`src/rtl/encoder_pkg.sv`:
```
// rtl/encoder_pkg.sv - shared widths, index codes and reset value for the 4-to-2 encoder
package encoder_pkg;

  localparam int ENC_IN_W  = 4;
  localparam int ENC_OUT_W = 2;

  localparam logic [ENC_OUT_W-1:0] IDX0 = 2'b00;
  localparam logic [ENC_OUT_W-1:0] IDX1 = 2'b01;
  localparam logic [ENC_OUT_W-1:0] IDX2 = 2'b10;
  localparam logic [ENC_OUT_W-1:0] IDX3 = 2'b11;

  localparam logic [ENC_OUT_W-1:0] Y_RST = 2'b00;

  // True when at least two request bits are set: clearing the lowest set bit leaves something.
  function automatic logic more_than_one(input logic [ENC_IN_W-1:0] req);
    return (req & (req - ENC_IN_W'(1))) != '0;
  endfunction

endpackage

```
`src/rtl/enc4_2_prio.sv`:
```
// rtl/enc4_2_prio.sv - combinational priority encode, bit 3 highest, gated by enable
import encoder_pkg::*;

module enc4_2_prio (
  input  logic [ENC_IN_W-1:0]  I,
  input  logic                 e,
  output logic [ENC_OUT_W-1:0] y_nxt,
  output logic                 valid_nxt,
  output logic                 multi_nxt
);

  always_comb begin
    y_nxt     = Y_RST;
    valid_nxt = 1'b0;
    multi_nxt = 1'b0;
    if (e) begin
      if (I[3])      y_nxt = IDX3;
      else if (I[2]) y_nxt = IDX2;
      else if (I[1]) y_nxt = IDX1;
      else           y_nxt = IDX0;
      valid_nxt = (I != '0);
      multi_nxt = more_than_one(I);
    end
  end

endmodule

```
`src/rtl/encoder_4_2_df.sv`:
```
// rtl/encoder_4_2_df.sv - registered 4-to-2 priority encoder with valid/multi flags
import encoder_pkg::*;

module encoder_4_2_df (
  input  logic                 clk,
  input  logic                 rst_n,
  input  logic [ENC_IN_W-1:0]  I,
  input  logic                 e,
  output logic [ENC_OUT_W-1:0] y,
  output logic                 valid,
  output logic                 multi
);

  logic [ENC_OUT_W-1:0] y_nxt;
  logic                 valid_nxt;
  logic                 multi_nxt;

  enc4_2_prio u_prio (
    .I         (I),
    .e         (e),
    .y_nxt     (y_nxt),
    .valid_nxt (valid_nxt),
    .multi_nxt (multi_nxt)
  );

  always_ff @(posedge clk or negedge rst_n) begin
    if (!rst_n) begin
      y     <= Y_RST;
      valid <= 1'b0;
      multi <= 1'b0;
    end else begin
      y     <= y_nxt;
      valid <= valid_nxt;
      multi <= multi_nxt;
    end
  end

endmodule

```
`config.mk`:
```
export PLATFORM = ihp-sg13g2
export DESIGN_NAME = encoder_4_2_df
export DESIGN_NICKNAME = d
export VERILOG_FILES = /design/src/rtl/encoder_pkg.sv /design/src/rtl/enc4_2_prio.sv /design/src/rtl/encoder_4_2_df.sv
export SDC_FILE = /design/constraint.sdc
export NUM_CORES = 1
export LEC_CHECK = 0
export BUFFER_PORTS_ARGS = -buffer_cell sg13g2_buf_2
export CORE_AREA = 25 25 88 91
export DETAILED_ROUTE_END_ITERATION = 12
export DIE_AREA = 0 0 113 116
export MAX_ROUTING_LAYER = Metal4
export SLEW_MARGIN = 0
export SYNTH_ARGS = -nofsm -noshare
export SYNTH_HDL_FRONTEND = slang
export SYNTH_SLANG_ARGS = --single-unit
```
`constraint.sdc`:
```
create_clock -name clk -period 0.8 [get_ports clk]
set_input_delay 0.04 -clock clk [delete_from_list [all_inputs] [get_ports clk]]
set_output_delay 0.04 -clock clk [all_outputs]
set_load 0.01 [all_outputs]
```
Yosys cells after proc, flatten, opt, wreduce, memory -nomap -nowiden --
Index checks and enable logic that the tools add are counted.
Storage, ports and cells: input port bits 7, output and inout bits 4, register bits 4, logic and storage cells 13
Operators by class: reduce and logical (&&, ||, !) cells 2, add/subtract/negate cells 1, bitwise logic cells 1, multiplexer cells 6
Operator list (count):
- nonzero test 4 bit | 2
- two-way mux 2 bit | 3
- AND 4 bit | 1
- subtractor 4 x 1 -> 4 bit (second input constant) | 1
- two-way mux 1 bit | 3

Depth between registers and ports, before layout --
Gate-level depths: netlist (run 1).
depth after elaboration 4, depth in mapped cells 3, gate-level depth less buffers 3

By module --
Synthesis (run 1) repeated with hierarchy kept, for this count alone.
Second synthesis, totals: cells, all modules 17, area, all modules 317.5 µm²
By module, submodules not included:
- encoder_4_2_df | area an instance 196.0 µm², instances 1, seq. area each 196.0 µm², cells each 4
- enc4_2_prio | area an instance 121.6 µm², instances 1, seq. area each 0.0 µm², cells each 13

Least setup slack after synthesis (run 1) --
No wires, ideal clock.
path kind input to register, start in I[2], end reg valid, data required time 0.681 ns, data arrival time 0.293 ns, stages on the path 3, path slack 0.387 ns, library setup time 0.119 ns, buffers on the path 0, cells stage by stage or2_2 -> nor3_1 -> nor2b_1
Between the ends: word-level cells in the longest chain between the ends 2
RTL lines:
- start, declared | line encoder_4_2_df.sv:7 | input logic [ENC_IN_W-1:0] I,
- nonzero test 4 bit | line enc4_2_prio.sv:21 | valid_nxt = (I != '0);
- two-way mux 1 bit | line enc4_2_prio.sv:16 | if (e) begin
- via u_prio.valid_nxt | line enc4_2_prio.sv:8 | output logic valid_nxt,
- end signal, assigned | line encoder_4_2_df.sv:33 | valid <= valid_nxt;
- end, declared | line encoder_4_2_df.sv:10 | output logic valid,
The timed path passes the listed nets, and every way through them passes these cells.

Worst setup path in the final report (run 1) --
start reg valid, end out valid
No word-level cell between the ends.

==> qor.csv, run 1 <==
stage,metric,value,unit
detailed_routing,vias,152,
power,static leakage,224,nW
timing,fmax,2320,MHz
yosys,Synthesized Nets,22,
finish,Area Overhead vs Synth,39.9,%
flow_run,max_cap viols,0,
setup_path,CP Data Required Time,0.76,ns
yosys,mux cell area share after synthesis,0,%
finish,"Core Util, Final",10.3,%
yosys,Unique masters post-synth,10,
min_path,min-delay src,e,
power,maximum vdd drop,0.997,mV
min_path,Hold Path Sink,valid$_DFF_PN0_,
finish,share of layout cells above drive strength 1,50.0,%
setup_path,CP max stage delay,0.17,ns
setup_path,Critical Path AT,0.39,ns
die,io pins,11,
detailed_routing,drt total wl,784,um
setup_path,Top delay family on crit path,flip-flops,
yosys,Syn Inst Count,15,
clock_network,TritonCTS Buffers,3,
min_path,worst hold path class,input pin to flop,
timing,max-fanout violation count,0,
setup_path,crit end category,output port,
die,# rows,17,
finish,Filler cells,315,
finish,Nets,37,
clock_network,H-tree Lvls,1,
yosys,dominant cell type by area after synthesis,dfrbpq_1,
yosys,sequential-to-total area share from yosys stat,66.3,%
die,chip width,113,um
setup_path,Worst Setup Start Kind,flop,
clock_network,Post-CTS Setup Inserts,0,
grt,vias in the first global route,156,
timing,RSZ-0062 raised after global routing,false,
yosys,"Avg Cell Area, Syn",19.7,sq um
finish,antenna cells,0,
grt,grt ovf,0,
detailed_routing,Starting DRT DRC Count,2,
clock_network,clock slew seen by the registers of the worst setup and hold paths,0.03,ns
timing,WHS,0.0762,ns
power,Clk pwr share,27.5,%
clock_network,CTS root buffer,buf_2,
die,core box area,4010,sq um
place,RePlAce Congestion,0.639,
yosys,warnings from Yosys,1,
timing,final hold violation count,0,
detailed_routing,Vias per Instance,5.43,
timing,number of setup violations in the final report,0,
yosys,Simple-Gate Fraction of Synth Area,18.4,%
clock_network,cts-stage hold buffer count,0,
timing,max_slew headroom,96.4,%
setup_path,WS Path Type,flop to output port,
die,Die ar.,13100,sq um
yosys,compound-cell area share of the yosys netlist,13.5,%
die,Die Ht,116,um
power,share of power burned in registers,63.3,%
yosys,top cell type's share of synthesized area,66.3,%
timing,Final Slew Violations,0,
min_path,Hold Path Cell Cnt,2,
finish,most frequent cells in the layout,"buf_2, dfrbpq_1, a21oi_1, nor2b_1",
setup_path,Crit Path Max Fanout,1,
grt,GRT Util Overall,1.29,%
grt,antenna violations before repair,0,
yosys,post-synthesis instance area,296,sq um
power,Cell Int Power,0.376,mW
die,Initial Util,7.38,%
yosys,Seq cells post-synth,4,
timing,fin crit share,53.8,%
power,Switch Pwr,0.0714,mW
power,Pwr Density,1080,nW/um^2
clock_network,clock tree from TritonCTS,done,
detailed_routing,remaining antenna violation count,0,
yosys,largest cells by area after synthesis,"dfrbpq_1, a21oi_1, nor2b_1",
run_status,status,finished clean,
clock_network,clk buf depth,2,
timing,Worst-Margin Slew,0.0900,ns
timing,fin crit period,0.430,ns
setup_path,Slowest cell on crit path,dfrbpq_1,
power,Combinational Power Share,9.2,%
detailed_routing,drt first pass iters,2,
clock_network,number of gates resized after cts,0,
detailed_routing,Post-route DRC,0,
power,Switching Fraction,15.9,%
detailed_routing,wire length per cell,28.0,um
place,Port Buf Inserts,10,
finish,"leading cell type in the layout, fill and taps excluded",buf_2,
grt,first-pass GRT wire length,1090,um
grt,largest net degree at the start of global routing,5,
clock_network,CTS sink count,4,
die,Well Taps,0,
yosys,post-synthesis xor/xnor area fraction,0,%
setup_path,crit path cell chain,buf_2,
timing,Setup TNS,0,ns
setup_path,worst path buffer plus inverter count,1,
yosys,largest family of logic cells by synthesized area,simple AND/OR/NAND/NOR gates,
## cell type report
class | count | area, sq um | area share, %
clock buffer | 3 | 27.2 | 6.58
inverter | 1 | 5.44 | 1.32
multi-input combinational | 10 | 94.3 | 22.8
sequential | 4 | 196 | 47.4
timing repair buffer | 10 | 90.7 | 21.9
## metal layers
layer	up-vias	routed length (um)	GRT usage [%]
Metal4	0	0	0
Metal1	79	-	-
Metal3	0	571	2.16
Metal5	-	0	-
Metal2	73	213	1.48
## cell usage after synthesis, drive strengths merged
master	instances
dfrbpq	4
a21oi	2
nor2b	2
a21o	1
and2	1
inv	1
nor2	1
nor3	1
o21ai	1
or2	1
## through the flow
step	power (mW)	area (sq um)	setup slack [ns]	std cells
after detailed placement	0.327	386	0.286	25
after CTS	0.452	414	0.364	28
after floorplan	0.300	296	0.387	15
after global placement	0.325	386	0.292	25
after global routing	0.467	414	0.341	28
final	0.447	414	0.370	28
## worst max-delay path by stage
| stage | start | endpoint | slack [ns] | depth (start not counted) |
|---|---|---|---|---|
| after floorplan | I[2] | valid$_DFF_PN0_ | 0.39 | 3 |
| after detailed placement | I[2] | multi$_DFF_PN0_ | 0.29 | 4 |
| after global routing | valid$_DFF_PN0_ | valid | 0.34 | 1 |
| after global placement | I[2] | valid$_DFF_PN0_ | 0.29 | 4 |
| after CTS | valid$_DFF_PN0_ | valid | 0.36 | 1 |
| final | valid$_DFF_PN0_ | valid | 0.37 | 1 |
## sequential cells by signal, summed over array words and instances (netlist names)
name and flops:
y 2, multi 1, valid 1
## power groups by stage
| stage | sequential [mW] | combinational, mW | clock [mW] |
|---|---|---|---|
| after floorplan | 0.288 | 0.0112 | 0 |
| after global placement | 0.285 | 0.0398 | 0 |
| after detailed placement | 0.285 | 0.0419 | 0 |
| after CTS | 0.283 | 0.0421 | 0.127 |
| after global routing | 0.283 | 0.0461 | 0.137 |
| final | 0.283 | 0.0413 | 0.123 |
## cell families (layout without fill, tap and decap cells)
family                 Yosys count  count (layout)
AND/OR/NAND/NOR                  6               6
AO/OA/AOI/OAI                    4               4
flip-flops                       4               4
buffers and inverters            1              14
No activity file was read; power rests on OpenSTA's default activity.
==> run 2, diff against run 1 <==
- ABC_AREA: unset -> 1
==> run 2 against run 1 <==
Net effect: critical path depth unchanged; global-route usage up 0.097 points; first-iteration DRC count down 50%; routed wire length up 1.1%; utilization up 0.41 points; combinational power up 4%; hold slack worse by 0.010 ns; sequential share of layout area down 1.8 points; synthesized cell count up 20%; synthesized area up 5.5%; die area unchanged; clock power about the same.
==> qor.csv, run 2 <==
stage,metric,value,unit
die,Die Ht,116,um
finish,antenna cells,0,
grt,GR Util Metal3,2.27,%
min_path,worst hold path class,input pin to flop,
setup_path,Critical Path AT,0.39,ns
power,Cell Int Power,0.375,mW
yosys,compound-cell area share of the yosys netlist,5.81,%
yosys,dominant cell type by area after synthesis,dfrbpq_1,
yosys,Post-synth top flop,dfrbpq_1,
finish,most frequent cells in the layout,"buf_2, nand2_1, dfrbpq_1",
finish,Reg area,196,sq um
setup_path,Top delay family on crit path,flip-flops,
die,Initial Util,7.78,%
finish,Area Overhead vs Synth,37.8,%
timing,Worst-Margin Slew,0.0707,ns
grt,GRT Util Overall,1.38,%
detailed_routing,drt first pass iters,2,
clock_network,Post-CTS Setup Inserts,0,
power,Switch Pwr,0.0749,mW
clock_network,CTS root buffer,buf_2,
yosys,mux cell area share after synthesis,0,%
timing,fin crit period,0.428,ns
timing,max_slew headroom,97.2,%
flow_run,max_cap viols,0,
yosys,Commonest cells post-synth,"dfrbpq_1, nand2_1, a21oi_1, inv_1, nor2_2",
setup_path,CP max stage delay,0.17,ns
finish,max FFs per register,2,
die,io pins,11,
setup_path,WS Path Type,flop to output port,
setup_path,worst path buffer plus inverter count,1,
clock_network,cts-stage hold buffer count,0,
finish,multi-input logic area,105,sq um
place,post-place setup slack,0.359,ns
finish,"Core Util, Final",10.7,%
timing,max-fanout violation count,0,
timing,fin crit share,53.4,%
power,Pwr Density,1050,nW/um^2
yosys,post-synthesis xor/xnor area fraction,0,%
yosys,Seq cells post-synth,4,
setup_path,Worst Setup Start Kind,flop,
finish,Filler cells,314,
timing,RSZ-0062 raised after global routing,false,
yosys,warnings from Yosys,1,
die,# rows,17,
yosys,Unique masters post-synth,9,
yosys,top cell type's share of synthesized area,62.8,%
timing,final setup margin,0.372,ns
power,Clk pwr share,27.7,%
place,Port Buf Inserts,10,
clock_network,clk buf depth,2,
yosys,largest cells by area after synthesis,"dfrbpq_1, nand2_1, nor2_2",
detailed_routing,remaining antenna violation count,0,
power,Switching Fraction,16.6,%
timing,number of setup violations in the final report,0,
power,Combinational Power Share,9.5,%
detailed_routing,vias,149,
clock_network,clock tree from TritonCTS,done,
setup_path,crit end category,output port,
yosys,Simple-Gate Fraction of Synth Area,27.9,%
power,share of power burned in registers,62.8,%
die,chip width,113,um
run_status,status,finished clean,
setup_path,Crit Path Max Fanout,1,
grt,first-pass GRT wire length,1170,um
yosys,Syn Inst Count,18,
detailed_routing,drt total wl,793,um
detailed_routing,wire length per cell,25.6,um
grt,vias in the first global route,164,
die,Die ar.,13100,sq um
setup_path,Slowest cell on crit path,dfrbpq_1,
die,Well Taps,0,
grt,antenna violations before repair,0,
clock_network,number of gates resized after cts,0,
clock_network,H-tree Lvls,1,
clock_network,clock slew seen by the registers of the worst setup and hold paths,0.03,ns
grt,grt ovf,0,
grt,Metal4 Resource Use GR,0,%
finish,"leading cell type in the layout, fill and taps excluded",buf_2,
timing,Setup TNS,0,ns
place,RePlAce Congestion,0.639,
grt,Metal2 Use GR,1.65,%
yosys,post-synthesis instance area,312,sq um
yosys,largest family of logic cells by synthesized area,simple AND/OR/NAND/NOR gates,
die,core box area,4010,sq um
yosys,sequential-to-total area share from yosys stat,62.8,%
timing,fmax,2340,MHz
finish,share of layout cells above drive strength 1,51.6,%
timing,final hold violation count,0,
finish,Nets,40,
place,Post-DP HPWL,668,um
power,static leakage,223,nW
grt,largest net degree at the start of global routing,5,
detailed_routing,Starting DRT DRC Count,1,
setup_path,CP Data Required Time,0.76,ns
yosys,Synthesized Nets,25,
clock_network,TritonCTS Buffers,3,
detailed_routing,Post-route DRC,0,
power,maximum vdd drop,0.996,mV
grt,GR peak layer,Metal3,
power,post-layout power,0.450,mW
timing,Final Slew Violations,0,
yosys,"Avg Cell Area, Syn",17.3,sq um
setup_path,crit path cell chain,buf_2,
clock_network,CTS sink count,4,
finish,largest reg by FF count,y,
finish,Largest regs,"y x2, multi x1, valid x1",
detailed_routing,Vias per Instance,4.81,
run 2: path summary, 6_finish.rpt:
path                           startpoint               to  slack (ns)  depth (start not counted)
worst max-delay path       y[0]$_DFF_PN0_             y[0]        0.37                          1
worst min-delay path                    e  multi$_DFF_PN0_        0.07                          3
max in group asynchronous           rst_n   y[1]$_DFF_PN0_        0.68                          1
min in group asynchronous           rst_n  multi$_DFF_PN0_        0.10                          1
run 2: cells by family (layout without fill, tap and decap cells):
family / count (synthesis) / after routing
DFF: 4 / 4
buffers and inverters: 2 / 15
and+or+nand+nor: 10 / 10
AOI/OAI and AO/OA: 2 / 2
run 2: layout make-up:
class	count	share of cell area, %
timing repair buffer	10	21.1
inverter	2	2.53
clock buffer	3	6.33
sequential	4	45.6
multi-input combinational	12	24.5
run 2: layer usage:
metal	part of all wire (%)	routed length, um	vias to the layer above
Metal1	-	-	84
Metal2	30	238	65
Metal3	70	554	0
Metal4	0	0	0
Metal5	0	0	-
run 2: power by group through the flow:
| stage | Combinational (mW) | Sequential (mW) | Clock [mW] |
|---|---|---|---|
| finish | 0.0429 | 0.283 | 0.125 |
| global route | 0.0495 | 0.283 | 0.143 |
| CTS | 0.0449 | 0.283 | 0.128 |
| detailed placement | 0.0448 | 0.285 | 0 |
| global placement | 0.0432 | 0.285 | 0 |
| floorplan | 0.0118 | 0.288 | 0 |
run 2: per-stage QoR:
stage	hold WS (ns)	instances	cell area [sq um]
global placement	0.211	28	403
global route	0.0748	31	430
detailed placement	0.216	28	403
floorplan	0.126	18	312
CTS	0.0676	31	430
finish	0.0659	31	430
